<file path="config.mk">
export PLATFORM = asap7
export DESIGN_NAME = mem_arbiter
export DESIGN_NICKNAME = d
export VERILOG_FILES = /design/src/rtl/mem_arbiter_pkg.sv /design/src/rtl/mem_arb_rr.sv /design/src/rtl/mem_arbiter.sv
export SDC_FILE = /design/constraint.sdc
export NUM_CORES = 1
export LEC_CHECK = 0
export ABC_AREA = 1
export ABC_CLOCK_PERIOD_IN_PS = 340
export BUFFER_PORTS_ARGS = -buffer_cell BUFx2_ASAP7_75t_R
export CAP_MARGIN = 20
export CORE_AREA = 1 1 17.8 18
export CORNER = BC
export DETAILED_ROUTE_END_ITERATION = 10
export DIE_AREA = 0 0 18.8 19
export PLACE_DENSITY = 0.88
export SLEW_MARGIN = 0
export SYNTH_ARGS = -nofsm -noshare
export SYNTH_HDL_FRONTEND = slang
export SYNTH_HIERARCHICAL = 1
export SYNTH_MINIMUM_KEEP_SIZE = 0
export SYNTH_SLANG_ARGS = --single-unit
</file>
<file path="constraint.sdc">
# times in ps, capacitances in fF
create_clock -name clk -period 340 [get_ports clk]
set_input_delay 34 -clock clk [delete_from_list [all_inputs] [get_ports clk]]
set_output_delay 34 -clock clk [all_outputs]
set_load 1 [all_outputs]
</file>
<file path="src/rtl/mem_arbiter_pkg.sv">
// Shared encodings for the IFU/LSU memory-port arbiter: FSM states and
// transaction owner.
package mem_arbiter_pkg;

   typedef enum logic [1:0] {
      ST_IDLE = 2'd0,
      ST_REQ  = 2'd1,
      ST_WAIT = 2'd2
   } arb_state_e;

   typedef enum logic {
      OWN_IFU = 1'b0,
      OWN_LSU = 1'b1
   } arb_owner_e;

endpackage

</file>
<file path="src/rtl/mem_arb_rr.sv">
// Two-way round-robin grant between IFU and LSU. It remembers the last winner
// so that, on a tie, the other requester wins.
module mem_arb_rr
   import mem_arbiter_pkg::*;
(
   input  logic clk,
   input  logic rst,
   input  logic grant_en,
   input  logic ifu_req,
   input  logic lsu_req,
   output logic gnt_ifu,
   output logic gnt_lsu
);

   arb_owner_e last_owner_q, last_owner_d;

   always_comb begin
      gnt_ifu = grant_en & ifu_req & (~lsu_req | (last_owner_q == OWN_LSU));
      gnt_lsu = grant_en & lsu_req & (~ifu_req | (last_owner_q == OWN_IFU));
      last_owner_d = last_owner_q;
      if (gnt_ifu) begin
         last_owner_d = OWN_IFU;
      end else if (gnt_lsu) begin
         last_owner_d = OWN_LSU;
      end
   end

   // LSU counts as last winner out of reset, so the IFU wins the first tie.
   always_ff @(posedge clk or negedge rst) begin
      if (!rst) begin
         last_owner_q <= OWN_LSU;
      end else begin
         last_owner_q <= last_owner_d;
      end
   end

endmodule

</file>
<file path="src/rtl/mem_arbiter.sv">
// Shares one memory port between instruction fetch and load/store, with at
// most one transaction outstanding.
//
// state   | meaning
// IDLE    | no transaction; arbitrate and accept one request
// REQ     | mem_valid asserted with latched fields until mem_ready
// WAIT    | waiting for mem_rvalid; forwarded to the owner as rvalid
module mem_arbiter
   import mem_arbiter_pkg::*;
#(
   parameter int ADDR_W = 64,
   parameter int DATA_W = 64
) (
   input  logic                clk,
   input  logic                rst,
   input  logic                ifu_valid,
   input  logic [ADDR_W-1:0]   ifu_addr,
   output logic                ifu_ready,
   output logic                ifu_rvalid,
   output logic [DATA_W-1:0]   ifu_rdata,
   input  logic                lsu_valid,
   input  logic                lsu_wen,
   input  logic [ADDR_W-1:0]   lsu_addr,
   input  logic [DATA_W-1:0]   lsu_wdata,
   input  logic [DATA_W/8-1:0] lsu_wmask,
   output logic                lsu_ready,
   output logic                lsu_rvalid,
   output logic [DATA_W-1:0]   lsu_rdata,
   output logic                mem_valid,
   output logic                mem_wen,
   output logic [ADDR_W-1:0]   mem_addr,
   output logic [DATA_W-1:0]   mem_wdata,
   output logic [DATA_W/8-1:0] mem_wmask,
   input  logic                mem_ready,
   input  logic                mem_rvalid,
   input  logic [DATA_W-1:0]   mem_rdata
);

   localparam int MASK_W = DATA_W / 8;

   arb_state_e          state_q, state_d;
   arb_owner_e          owner_q, owner_d;
   logic [ADDR_W-1:0]   addr_q, addr_d;
   logic                wen_q, wen_d;
   logic [DATA_W-1:0]   wdata_q, wdata_d;
   logic [MASK_W-1:0]   wmask_q, wmask_d;
   logic                grant_en, gnt_ifu, gnt_lsu;

   // Readies are held low while reset is asserted, even though IDLE is active.
   assign grant_en = (state_q == ST_IDLE) & rst;

   mem_arb_rr u_rr (
      .clk      (clk),
      .rst      (rst),
      .grant_en (grant_en),
      .ifu_req  (ifu_valid),
      .lsu_req  (lsu_valid),
      .gnt_ifu  (gnt_ifu),
      .gnt_lsu  (gnt_lsu)
   );

   always_comb begin
      state_d    = state_q;
      owner_d    = owner_q;
      addr_d     = addr_q;
      wen_d      = wen_q;
      wdata_d    = wdata_q;
      wmask_d    = wmask_q;
      ifu_ready  = 1'b0;
      lsu_ready  = 1'b0;
      ifu_rvalid = 1'b0;
      lsu_rvalid = 1'b0;
      case (state_q)
         ST_IDLE: begin
            if (gnt_ifu) begin
               ifu_ready = 1'b1;
               owner_d   = OWN_IFU;
               addr_d    = ifu_addr;
               wen_d     = 1'b0;
               wdata_d   = '0;
               wmask_d   = '0;
               state_d   = ST_REQ;
            end else if (gnt_lsu) begin
               lsu_ready = 1'b1;
               owner_d   = OWN_LSU;
               addr_d    = lsu_addr;
               wen_d     = lsu_wen;
               wdata_d   = lsu_wdata;
               wmask_d   = lsu_wmask;
               state_d   = ST_REQ;
            end
         end
         ST_REQ: begin
            if (mem_ready) begin
               state_d = ST_WAIT;
            end
         end
         ST_WAIT: begin
            if (mem_rvalid) begin
               ifu_rvalid = (owner_q == OWN_IFU);
               lsu_rvalid = (owner_q == OWN_LSU);
               state_d    = ST_IDLE;
            end
         end
         default: state_d = ST_IDLE;
      endcase
   end

   always_ff @(posedge clk or negedge rst) begin
      if (!rst) begin
         state_q <= ST_IDLE;
         owner_q <= OWN_IFU;
         addr_q  <= '0;
         wen_q   <= 1'b0;
         wdata_q <= '0;
         wmask_q <= '0;
      end else begin
         state_q <= state_d;
         owner_q <= owner_d;
         addr_q  <= addr_d;
         wen_q   <= wen_d;
         wdata_q <= wdata_d;
         wmask_q <= wmask_d;
      end
   end

   assign mem_valid = (state_q == ST_REQ);
   assign mem_wen   = mem_valid & wen_q;
   assign mem_addr  = addr_q;
   assign mem_wdata = wdata_q;
   assign mem_wmask = wmask_q;
   assign ifu_rdata = mem_rdata;
   assign lsu_rdata = mem_rdata;

endmodule

</file>
<file path="asap7_excerpts/config.mk">
# From asap7/config.mk (excerpt)
# The design's config.mk overrides what is set with ?=.
export DONT_USE_CELLS          = *x1p*_ASAP7* *xp*_ASAP7*
export DONT_USE_CELLS          += SDF* ICG*
export MIN_ROUTING_LAYER       ?= M2
export MIN_CLK_ROUTING_LAYER   ?= M4
export MAX_ROUTING_LAYER       ?= M7
</file>
<file path="asap7_excerpts/tech.lef">
# From asap7/lef/asap7_tech_1x_201209.lef (excerpt)
LAYER M2
  TYPE ROUTING ;
  DIRECTION HORIZONTAL ;
  WIDTH 0.018 ;
  PITCH 0.045 0.036 ;
END M2
LAYER M3
  TYPE ROUTING ;
  DIRECTION VERTICAL ;
  PITCH 0.036 ;
  WIDTH 0.018 ;
END M3
LAYER M4
  TYPE ROUTING ;
  DIRECTION HORIZONTAL ;
  PITCH 0.048 ;
  WIDTH 0.024 ;
END M4
LAYER M5
  TYPE ROUTING ;
  DIRECTION VERTICAL ;
  PITCH 0.048 ;
  WIDTH 0.024 ;
END M5
LAYER M6
  TYPE ROUTING ;
  DIRECTION HORIZONTAL ;
  PITCH 0.064 ;
  WIDTH 0.032 ;
END M6
LAYER M7
  TYPE ROUTING ;
  DIRECTION VERTICAL ;
  PITCH 0.064 ;
  WIDTH 0.032 ;
  TYPE ROUTING ;
  DIRECTION VERTICAL ;
END M7
# From asap7/lef/asap7sc7p5t_28_R_1x_220121a.lef (excerpt)
SITE asap7sc7p5t
  CLASS CORE ;
  SIZE 0.054 BY 0.270 ;
END asap7sc7p5t
</file>
<file path="asap7_excerpts/setRC.tcl">
# From asap7/setRC.tcl (excerpt)
# kohm/um and fF/um, for estimates until the routed wires are extracted.
set_layer_rc -layer M2 -resistance 4.62311E-02 -capacitance 1.84542E-01
set_layer_rc -layer M3 -resistance 3.63251E-02 -capacitance 1.53955E-01
set_layer_rc -layer M4 -resistance 2.03083E-02 -capacitance 1.89434E-01
set_layer_rc -layer M5 -resistance 1.93005E-02 -capacitance 1.71593E-01
set_layer_rc -layer M6 -resistance 1.18619E-02 -capacitance 1.76146E-01
set_layer_rc -layer M7 -resistance 1.25311E-02 -capacitance 1.47030E-01
set_wire_rc -signal -resistance 3.23151E-02 -capacitance 1.73323E-01
set_wire_rc -clock -resistance 5.13971E-02 -capacitance 1.44549E-01
</file>
<file path="asap7_excerpts/cells.lib">
/* Parts of the Liberty data used for synthesis and timing (excerpt, values as in the source). It
   holds, for a selection of cell families, the type with the most instances after synthesis of the
   first run. Some cells of the worst setup path after synthesis of the first run are included. Some
   of that path's arcs have their delay table, with only the index points near the path's slews and
   loads. Of an arc's conditions, only those that set its delay on the path are kept. Further tables
   are examples, with their first few index points only. Units and nominal conditions, the same in
   each file, are given once. Other cells, attributes and tables are omitted. */
/* asap7/lib/NLDM/asap7sc7p5t_AO_RVT_FF_nldm_211120.lib.gz */
library (asap7sc7p5t_AO_RVT_FF_nldm_211120) {
  delay_model : table_lookup;
  capacitive_load_unit (1,ff);
  leakage_power_unit : "1pW";
  time_unit : "1ps";
  voltage_unit : "1V";
  nom_temperature : 0;
  nom_voltage : 0.77;
  operating_conditions (PVT_0P77V_0C) {
    process : 1;
    temperature : 0;
    voltage : 0.77;
  }
  lu_table_template (delay_template_7x7_x1) {
    variable_1 : input_net_transition;
    variable_2 : total_output_net_capacitance;
  }
  cell (AOI21x1_ASAP7_75t_R) {
    area : 0.11664;
    pin (Y) {
      direction : output;
      function : "(!A1 * !B) + (!A2 * !B)";
      max_capacitance : 23.04;
      timing () {
        related_pin : "B";
        timing_sense : negative_unate;
        timing_type : combinational;
        when : "(A1 * !A2)";
        cell_rise (delay_template_7x7_x1) {
          index_1 ("5, 10, 20, 40");
          index_2 ("0.36, 0.72, 1.44");
          values ( \
            "6.58224, 7.57425, 9.47029", \
            "8.05003, 9.04459, 10.9626", \
            "10.1169, 11.4443, 13.8547", \
            "12.9424, 14.6526, 17.8209" \
          );
        }
      }
    }
    pin (A1) {
      direction : input;
      capacitance : 1.23979;
    }
    pin (A2) {
      direction : input;
      capacitance : 1.08977;
    }
    pin (B) {
      direction : input;
      capacitance : 1.24162;
    }
  }
}
/* asap7/lib/NLDM/asap7sc7p5t_INVBUF_RVT_FF_nldm_220122.lib.gz */
library (asap7sc7p5t_INVBUF_RVT_FF_nldm_211120) {
  lu_table_template (delay_template_7x7_x1) {
    variable_1 : input_net_transition;
    variable_2 : total_output_net_capacitance;
  }
  cell (BUFx2_ASAP7_75t_R) {
    area : 0.0729;
    leakage_power () {
      value : 86.9786;
    }
    pin (Y) {
      direction : output;
      function : "A";
      max_capacitance : 92.16;
    }
    pin (A) {
      direction : input;
      capacitance : 0.577042;
    }
  }
  cell (BUFx3_ASAP7_75t_R) {
    area : 0.08748;
    pin (Y) {
      direction : output;
      function : "A";
      max_capacitance : 92.16;
      timing () {
        related_pin : "A";
        timing_sense : positive_unate;
        timing_type : combinational;
        cell_rise (delay_template_7x7_x1) {
          index_1 ("10, 20");
          index_2 ("1.44, 2.88, 5.76, 11.52");
          values ( \
            "13.1278, 14.7776, 17.6644, 22.9715", \
            "15.8255, 17.495, 20.3944, 25.6585" \
          );
        }
      }
    }
    pin (A) {
      direction : input;
      capacitance : 0.693513;
    }
  }
  cell (INVx1_ASAP7_75t_R) {
    area : 0.04374;
    leakage_power () {
      value : 32.6162;
    }
    pin (Y) {
      direction : output;
      function : "!A";
      max_capacitance : 46.08;
    }
    pin (A) {
      direction : input;
      capacitance : 0.683716;
    }
  }
}
/* asap7/lib/NLDM/asap7sc7p5t_OA_RVT_FF_nldm_211120.lib.gz */
library (asap7sc7p5t_OA_RVT_FF_nldm_211120) {
  power_lut_template (power_template_7x7_x1) {
    variable_1 : input_transition_time;
    variable_2 : total_output_net_capacitance;
  }
  cell (OAI21x1_ASAP7_75t_R) {
    area : 0.11664;
    leakage_power () {
      value : 91.5746;
    }
    pin (Y) {
      direction : output;
      function : "(!A1 * !A2) + (!B)";
      max_capacitance : 46.08;
      internal_power () {
        related_pin : "B";
        when : "(!A1 * A2)";
        rise_power (power_template_7x7_x1) {
          index_1 ("5, 10, 20");
          index_2 ("0.72, 1.44");
          values ( \
            "0.448331, 0.457", \
            "0.437945, 0.443176", \
            "0.438069, 0.442039" \
          );
        }
      }
    }
    pin (A1) {
      direction : input;
      capacitance : 1.23921;
    }
    pin (A2) {
      direction : input;
      capacitance : 1.07892;
    }
    pin (B) {
      direction : input;
      capacitance : 1.37889;
    }
  }
}
/* asap7/lib/NLDM/asap7sc7p5t_SIMPLE_RVT_FF_nldm_211120.lib.gz */
library (asap7sc7p5t_SIMPLE_RVT_FF_nldm_250407) {
  lu_table_template (delay_template_7x7) {
    variable_1 : input_net_transition;
    variable_2 : total_output_net_capacitance;
  }
  cell (AND3x1_ASAP7_75t_R) {
    area : 0.08748;
    pin (Y) {
      direction : output;
      function : "(A * B * C)";
      max_capacitance : 46.08;
      timing () {
        related_pin : "B";
        timing_sense : positive_unate;
        timing_type : combinational;
        cell_rise (delay_template_7x7) {
          index_1 ("5, 10, 20");
          index_2 ("1.44, 2.88, 5.76, 11.52");
          values ( \
            "19.377, 23.8259, 31.8249, 47.072", \
            "20.3156, 24.7689, 32.771, 48.0234", \
            "22.1907, 26.653, 34.652, 49.9277" \
          );
        }
      }
    }
    pin (A) {
      direction : input;
      capacitance : 0.653322;
    }
    pin (B) {
      direction : input;
      capacitance : 0.612447;
    }
    pin (C) {
      direction : input;
      capacitance : 0.645417;
    }
  }
  cell (NAND2x1_ASAP7_75t_R) {
    area : 0.08748;
    cell_leakage_power : 73.0228;
    leakage_power () {
      value : 73.0228;
    }
    pin (Y) {
      direction : output;
      function : "(!A) + (!B)";
      max_capacitance : 46.08;
      timing () {
        related_pin : "A";
        timing_sense : negative_unate;
        timing_type : combinational;
        cell_rise (delay_template_7x7) {
          index_1 ("20, 40");
          index_2 ("0.72, 1.44");
          values ( \
            "12.2943, 14.6909", \
            "16.4925, 19.5726" \
          );
        }
      }
    }
    pin (A) {
      direction : input;
      capacitance : 1.07898;
    }
    pin (B) {
      direction : input;
      capacitance : 1.08055;
    }
  }
}
/* asap7/lib/NLDM/asap7sc7p5t_SEQ_RVT_FF_nldm_220123.lib */
library (asap7sc7p5t_SEQ_RVT_FF_nldm_220123) {
  power_lut_template (passive_power_template_7x1) {
    variable_1 : input_transition_time;
  }
  cell (DFFASRHQNx1_ASAP7_75t_R) {
    area : 0.37908;
    leakage_power () {
      value : 190.671;
    }
    pin (QN) {
      direction : output;
      function : "IQN";
      max_capacitance : 46.08;
    }
    pin (CLK) {
      direction : input;
      capacitance : 0.503152;
      internal_power () {
        when : "(!D * !RESETN * !SETN * !QN)";
        rise_power (passive_power_template_7x1) {
          index_1 ("5, 10");
          values ( \
            "0.3345, 0.32966" \
          );
        }
      }
    }
    pin (D) {
      direction : input;
      capacitance : 0.623429;
    }
    pin (RESETN) {
      direction : input;
      capacitance : 0.802909;
    }
    pin (SETN) {
      direction : input;
      capacitance : 1.16446;
    }
    ff (IQN,IQNN) {
      clear : "!SETN";
      clocked_on : "CLK";
      next_state : "!D";
      preset : "!RESETN";
    }
  }
}
</file>
; ---- The excerpt's cells in the synthesized netlist of the first run
[synth_cells_by_type]
columns = lib_cell, n, total_area_um2
row1 = INVx1, 346, 15.134
row2 = OAI21x1, 276, 32.193
row3 = NAND2x1, 197, 17.234
row4 = DFFASRHQNx1, 141, 53.450
row5 = BUFx2, 138, 10.060
row6 = BUFx3, 37, 3.237
row7 = AOI21x1, 3, 0.350
row8 = AND3x1, 1, 0.087
row9 = other types (12), 31, 4.243
row10 = total, 1170, 135.988

; ---- Cell delays on the worst setup path before layout of the first run
; No wires, ideal clock.
[synth_path_start]
kind = register -> register
launch_clk_at_ps = 0.0
[synth_arcs]
columns = lib_cell, arc, edges, input_transition_ps, load_cap_fF, arc_delay_ps
row1 = DFFASRHQNx1, CLK -> QN, rise -> rise, 0.0, 0.69, 35.3
row2 = BUFx3, A -> Y, rise -> rise, 13.3, 6.19, 18.9
row3 = AND3x1, B -> Y, rise -> rise, 15.6, 4.58, 30.5
row4 = NAND2x1, B -> Y, rise -> fall, 31.4, 1.24, 10.5
row5 = AOI21x1, B -> Y, fall -> rise, 13.8, 0.69, 9.9
row6 = BUFx3, A -> Y, rise -> rise, 13.2, 5.50, 18.3
row7 = INVx2, A -> Y, rise -> fall, 14.2, 1.27, 5.9
row8 = BUFx3, A -> Y, fall -> fall, 6.7, 8.69, 19.5
row9 = BUFx3, A -> Y, fall -> fall, 17.4, 10.45, 24.3
row10 = NAND2x1, A -> Y, fall -> rise, 20.4, 1.08, 13.6
row11 = NAND2x1, B -> Y, rise -> fall, 14.7, 1.22, 8.3
row12 = OAI21x1, A1 -> Y, fall -> rise, 10.6, 0.62, 9.0
[synth_capture]
arrival_time_ps = 204.0
required_time_ps = 324.9
setup_slack_ps = 120.8

==> impl_metrics.py, run 1 <==
metrics = {
    "grt": {
        "use_m4_pct": 6.763,
        "grtUsageTotal_pct": 12.84,
        "grt_pass1_vias": 11340,
        "grt_overflow": 0,
        "grt_max_degree": 140,
        "m3_usage_pct": 25.32,
        "grt_pass1_wl_microns": 5812,
        "grt_busiest_layer": "M3",
        "m2_usage_pct": 24.91,
    },
    "worst_setup_path": {
        "crit_path_top_delay_cell": "DFFASRHQNx1",
        "required_ps": 393,
        "slowest_delay_ps": 51,
        "r2r_slack_ps": -17,
        "worstPathMaxFanout": 84,
        "critPathCaptureType": "flip-flop",
        "reg2reg_to": "mem_addr[6]",
        "reg2regPathDepth": 8,
        "cp-start-kind": "flip-flop",
        "crit_type": "flip-flop to flip-flop",
        "r2r-start": "state_q[1]",
        "path_buf_inv": 2,
        "path_cells": "AND3x2, NAND2x1, AOI21x1, NOR2x2, BUFx24, BUFx24, OAI21x1, OAI21x1",
        "cp.arrival_ps": 410,
        "cp_top_family": "compound AO/OA/AOI/OAI gates",
    },
    "floorplanning": {
        "dieArea_sq_um": 357.2,
        "chipWidth_microns": 18.80,
        "die_h_microns": 19,
        "row_count": 62,
        "io_pins": 541,
        "core_sq_um": 280.2,
        "start_util_pct": 48.53,
    },
    "clocking": {
        "clockRootBuffer": "BUFx4",
        "h-tree-depth": 4,
        "tritoncts": "built",
        "clk_latency_ps": 62,
        "clk_pin_slew_worst_paths_ps": 12,
        "clock_path_buffers": 2,
        "clkSinkCount": 141,
        "numCtsBuffers": 17,
    },
    "logic_synthesis": {
        "synth-seq-cells": 141,
        "synth_top_area_share_pct": 39.31,
        "synth_area_leaders": "DFFASRHQNx1 39%, OAI21x1 24%, NAND2x1 13%",
        "avgSynthCellArea_sq_um": 0.1162,
        "synth_area_sq_um": 136.0,
        "synth_cell_types": 20,
        "synth_top_cell_by_area": "DFFASRHQNx1",
        "ys_seq_area_share_pct": 39.31,
        "syn_inst": 1170,
        "yosysWarnings": 33,
    },
    "timing": {
        "slew_viol_final": 5,
        "fin_crit_ps": 357.3,
        "tns_ps": -102.1,
        "holdWs_ps": 3.720,
        "skew_ps": 2.904,
        "finalHoldViolCount": 0,
        "setup_viol": 22,
        "slew_headroom_pct": -0.2759,
        "tightest_slew_ps": 320.9,
        "max_freq_mhz": 2798,
        "rsz0062_at_grt": "no",
        "setup_ws_ps": -17.34,
        "finalCritPeriodShare_pct": 105.1,
    },
    "pwr": {
        "finalPower_w": 0.004008,
        "p_leak_nw": 87.85,
        "peakVddDrop_v": 0.008338,
        "power_density_nw_per_um2": 21760,
    },
    "final_layout": {
        "antenna_cells": 0,
        "fin_util_pct": 65.74,
        "multi_input_area_sq_um": 51.38,
        "finalNetCount": 2060,
        "nFillCells": 1133,
        "fin_area_sq_um": 184.2,
        "synthToLayoutAreaGrowth_pct": 35.47,
        "drive_gt1_share_pct": 38.40,
        "seq_area_sq_um": 53.45,
    },
    "hold_path": {
        "hold_end": "state_q[1]",
        "min_path_cells": 4,
        "hp-class": "input port to flip-flop",
        "hold_start": "mem_rvalid",
    },
    "run": {
        "drv_cap": 0,
    },
    "routing": {
        "drt-total-wl_microns": 3794,
        "first_pass_iters": 3,
        "remaining_drc_errors": 0,
        "drt_iter0_drc": 215,
        "vias_per_cell": 6.132,
        "antenna_left": 0,
        "wire_per_inst_microns": 1.970,
        "vias": 11810,
    },
    "placement": {
        "hpwl_microns": 2414,
        "placed_cell_area_sq_um": 157.4,
        "gp_congestion": 0.5616,
        "port_buffers": 348,
    },
    "outcome": {
        "failed_checks": "slew limit, setup timing",
        "status": "finished, violations left",
    },
}
-- kinds of logic (layout without fill, tap and decap cells) --
family,count (synthesis),in the layout,share of synthesized area (%)
DFF,141,141,39.31
other,2,141,0.06433
AOI/OAI and AO/OA,280,280,24.04
buffers and inverters,538,1031,22.94
and+or+nand+nor,209,209,13.65
-- worst max path at each step --
stage,startpoint,cells past startpoint,to,slack [ps]
CTS,state_q[0],8,lsu_ready,5
finish,state_q[1],8,mem_addr[6],-17
global route,state_q[1],8,mem_addr[6],2
global placement,rst,9,mem_addr[58],61
floorplan,state_q[0],11,mem_addr[30],121
detailed placement,rst,9,mem_addr[58],58
-- per-stage QoR --
step                      worst slack (ps)  std cells
after floorplan                      120.8       1309
after global placement               60.89       1606
after detailed placement             57.93       1606
after CTS                            4.803       1921
after global routing                 1.986       1926
final                               -17.34       1926
-- sequential cells by signal, summed over array words and instances (netlist names) --
register / count
wen_q: 1
mem_wmask: 8
mem_wdata: 64
state_q: 2
u_rr/last_owner_q: 1
owner_q: 1
mem_addr: 64
-- power by group --
group | leakage [nW] | switching (W) | internal (W) | total [W]
Combinational | 67.6 | 0.00140 | 0.000861 | 0.00226
Clock | 4.63 | 0.000281 | 0.000357 | 0.000638
Sequential | 15.6 | 0.0000976 | 0.00101 | 0.00111
Total | 87.9 | 0.00178 | 0.00223 | 0.00401
-- layer usage --
| layer | routed length, microns | part of all wire [%] |
|---|---|---|
| M7 | 0 | 0 |
| M6 | 66 | 1.7 |
| M5 | 241 | 6.4 |
| M4 | 693 | 18 |
| M3 | 1779 | 47 |
| M2 | 1013 | 27 |
-- layout make-up --
cell class	count	area share (%)
Tie cell	141	3.348
Inverter	349	8.310
Timing Repair Buffer	650	26.70
Multi-Input combinational cell	489	27.89
Sequential cell	141	29.01
Clock buffer	21	2.240
Tap cell	124	1.963
Clock inverter	11	0.5303
-- cells in the final DEF, fill, tap and decap left out --
master / instances
AOI21x1: 3
OAI21x1: 276
NOR2x2: 1
NAND2x1: 195
BUFx2: 630
AND2x2: 1
INVx1: 346
INVx5: 5
BUFx6f: 4
BUFx12: 1
TIEHIx1: 141
BUFx16f: 1
BUFx3: 12
BUFx10: 16
INVx2: 3
AND4x1: 2
NAND2x2: 4
NOR2x1: 4
AND3x2: 1
DFFASRHQNx1: 141
BUFx8: 3
INVx3: 4
INVx4: 2
NAND3x1: 1
BUFx24: 3
BUFx4: 1
OAI22x1: 1
-- Yosys cell counts --
| master | n |
|---|---|
| INVx2 | 3 |
| NOR2x1 | 4 |
| BUFx6f | 8 |
| NAND3x1 | 1 |
| OAI21x1 | 276 |
| NAND2x2 | 2 |
| AOI21x1 | 3 |
| NAND2x1 | 197 |
| AND4x1 | 2 |
| OAI22x1 | 1 |
| NOR2x2 | 1 |
| BUFx4f | 1 |
| BUFx3 | 37 |
| INVx1 | 346 |
| TIEHIx1 | 2 |
| AND3x1 | 1 |
| BUFx12f | 5 |
| BUFx2 | 138 |
| AND2x2 | 1 |
| DFFASRHQNx1 | 141 |
-- repair_timing --
action / in CTS / in global routing
resized for setup: 0 / 1
hold buffers: 283 / 0
setup buffers: 0 / 3
setup endpoints to repair: 0 / 34
hold endpoints to repair: 153 / 0
-- worst register-to-register path: stages (launching register included) --
cell	delay, ps
DFFASRHQNx1	51
AND3x2	33
NAND2x1	10
AOI21x1	18
NOR2x2	16
BUFx24	24
BUFx24	35
OAI21x1	148
OAI21x1	13
Power figures use the tool's default switching activity.
==> inputs of run 2 (changes only) <==
Settings changed: CORE_AREA 1 1 17.8 18 to unset, CORE_MARGIN set to 2, CORE_UTILIZATION set to 52, DIE_AREA 0 0 18.8 19 to unset, PLACE_DENSITY 0.88 to 0.93.
==> run 2 against run 1 <==
Against the previous run: the flow still finishes with violations (slew limit, setup timing); worst setup slack lost 9.2 ps; sequential cell count unchanged; design area hardly changed; utilization grew 6.2 points.
==> impl_metrics.py, run 2 (synthesis results as in run 1) <==
metrics = {
    "pwr": {
        "power_switching_w": 0.001813,
        "power_density_nw_per_um2": 21740,
        "power_frac_comb_pct": 56.3,
        "p_leak_nw": 87.41,
        "p_sw_share_pct": 45.25,
        "finalPower_w": 0.004007,
        "clockPowerShare_pct": 16.0,
        "seqPwrFrac_pct": 27.7,
        "p_int_w": 0.002194,
        "peakVddDrop_v": 0.009111,
    },
    "hold_path": {
        "hold_end": "mem_addr[18]",
        "min_path_cells": 5,
        "hold_start": "ifu_addr[18]",
        "hp-class": "input port to flip-flop",
    },
    "floorplanning": {
        "io_pins": 541,
        "chipWidth_microns": 20.17,
        "die_h_microns": 20.17,
        "start_util_pct": 53.05,
        "core_sq_um": 256.3,
        "dieArea_sq_um": 406.9,
        "row_count": 59,
    },
    "placement": {
        "port_buffers": 348,
        "gp_congestion": 0.5488,
        "dp_worst_setup_slack_ps": 60.17,
        "placed_cell_area_sq_um": 157.1,
        "hpwl_microns": 2840,
        "dp.cells": 1601,
    },
    "grt": {
        "grt_pass1_vias": 11480,
        "grtUsageTotal_pct": 12.36,
        "grt_pass1_wl_microns": 6417,
        "grt_overflow": 0,
        "grt_max_degree": 139,
    },
    "final_layout": {
        "fin_util_pct": 71.89,
        "nFillCells": 938,
        "final_cell_mix": "630 x BUFx2, 346 x INVx1, 276 x OAI21x1",
        "seq_area_sq_um": 53.45,
        "drive_gt1_share_pct": 38.47,
        "layout.cells.non_filler": 1922,
        "multi_input_area_sq_um": 51.38,
        "finalNetCount": 2062,
        "antenna_cells": 0,
        "mostFrequentLayoutCell": "BUFx2",
        "synthToLayoutAreaGrowth_pct": 35.52,
        "fin_area_sq_um": 184.3,
    },
    "worst_setup_path": {
        "slowest_delay_ps": 50,
        "cp_num_cells": 8,
        "cp_top_family": "compound AO/OA/AOI/OAI gates",
        "r2r_slack_ps": -27,
        "crit_path_top_delay_cell": "DFFASRHQNx1",
        "crit_type": "flip-flop to flip-flop",
        "cp.arrival_ps": 420,
        "crit_top_cell": "OAI21x1",
        "required_ps": 393,
        "worstPathMaxFanout": 81,
        "reg2reg_to": "mem_wdata[7]",
        "r2r-start": "state_q[0]",
        "critPathCaptureType": "flip-flop",
        "path_cells": "AND3x2, NAND2x1, AOI21x1, NOR2x2, BUFx24, BUFx16f, OAI21x1, OAI21x1",
        "reg2regPathDepth": 8,
        "cp-start-kind": "flip-flop",
        "path_buf_inv": 2,
    },
    "routing": {
        "vias_per_cell": 6.291,
        "vias": 12090,
        "drt-total-wl_microns": 4291,
        "wire_per_inst_microns": 2.233,
        "remaining_drc_errors": 0,
        "antenna_left": 0,
        "drt_iter0_drc": 275,
        "first_pass_iters": 4,
    },
    "clocking": {
        "clkSinkCount": 141,
        "clk_latency_ps": 64,
        "clk_pin_slew_worst_paths_ps": 12,
        "clockRootBuffer": "BUFx4",
        "numCtsBuffers": 17,
        "h-tree-depth": 4,
        "tritoncts": "built",
        "clock_path_buffers": 2,
    },
    "timing": {
        "max_freq_mhz": 2728,
        "slew_viol_final": 4,
        "slew_headroom_pct": -0.3862,
        "skew_ps": 6.136,
        "rsz0062_at_grt": "no",
        "fin_crit_ps": 366.6,
        "setup_ws_ps": -26.56,
        "finalCritPeriodShare_pct": 107.8,
        "setup_viol": 42,
        "tightest_slew_ps": 321.2,
        "finalHoldViolCount": 0,
    },
    "outcome": {
        "failed_checks": "slew limit, setup timing",
        "status": "finished, violations left",
    },
    "run": {
        "drv_cap": 0,
    },
}
## run 2: how the worst max path moves through the flow
stage,slack (ps),from,end
6_report,-27,state_q[0],mem_wdata[7]
5_1_grt,0.8,state_q[0],mem_wdata[7]
4_1_cts,23,state_q[0],lsu_ready
3_5_place_dp,60,state_q[0],mem_addr[8]
3_3_place_gp,65,state_q[0],mem_addr[15]
2_1_floorplan,121,state_q[0],mem_addr[30]
## run 2: tightest hold or removal path, cell delays in order
cell,delay (ps)
BUFx2,10
INVx1,6
NAND2x1,8
NAND2x1,11
OAI21x1,6
## run 2: what timing repair did
item                                    CTS  global route
endpoints found under the setup margin    0            50
hold buffers                            282             1
gates resized for setup                   0             1
setup buffers                             0             5
hold endpoints to repair                143             1
## run 2: routing by layer
layer  up-vias  track usage, %  wire length (microns)
M1        4369               -                      -
M6           2           1.980                     70
M3        1209           24.07                   1959
M2        6130           23.87                   1211
M5         123           4.175                    278
M7           -               0                      0
M4         259           7.688                    771
## run 2: per-stage QoR
stage | hold slack [ps] | TNS, ps
finish | 1.613 | -596.9
global route | 0.4154 | 0
CTS | 0.5029 | 0
detailed placement | 34.46 | 0
global placement | 34.23 | 0
floorplan | 8.208 | 0
## run 2: layout make-up
cell class	instances	area share, %
inverter	349	8.307
clock buffer	20	2.144
tap	118	1.867
timing repair buffer	652	26.47
tie	141	3.347
multi-input combinational	489	27.88
clock inverter	12	0.9810
sequential	141	29.00
## run 2: power groups by stage
stage               registers, W  clock network, W  logic, W
detailed placement       0.00112                 0   0.00206
CTS                      0.00111          0.000641   0.00218
floorplan                0.00111                 0   0.00165
global placement         0.00112                 0   0.00203
finish                   0.00111          0.000640   0.00226
global route             0.00112          0.000660   0.00235
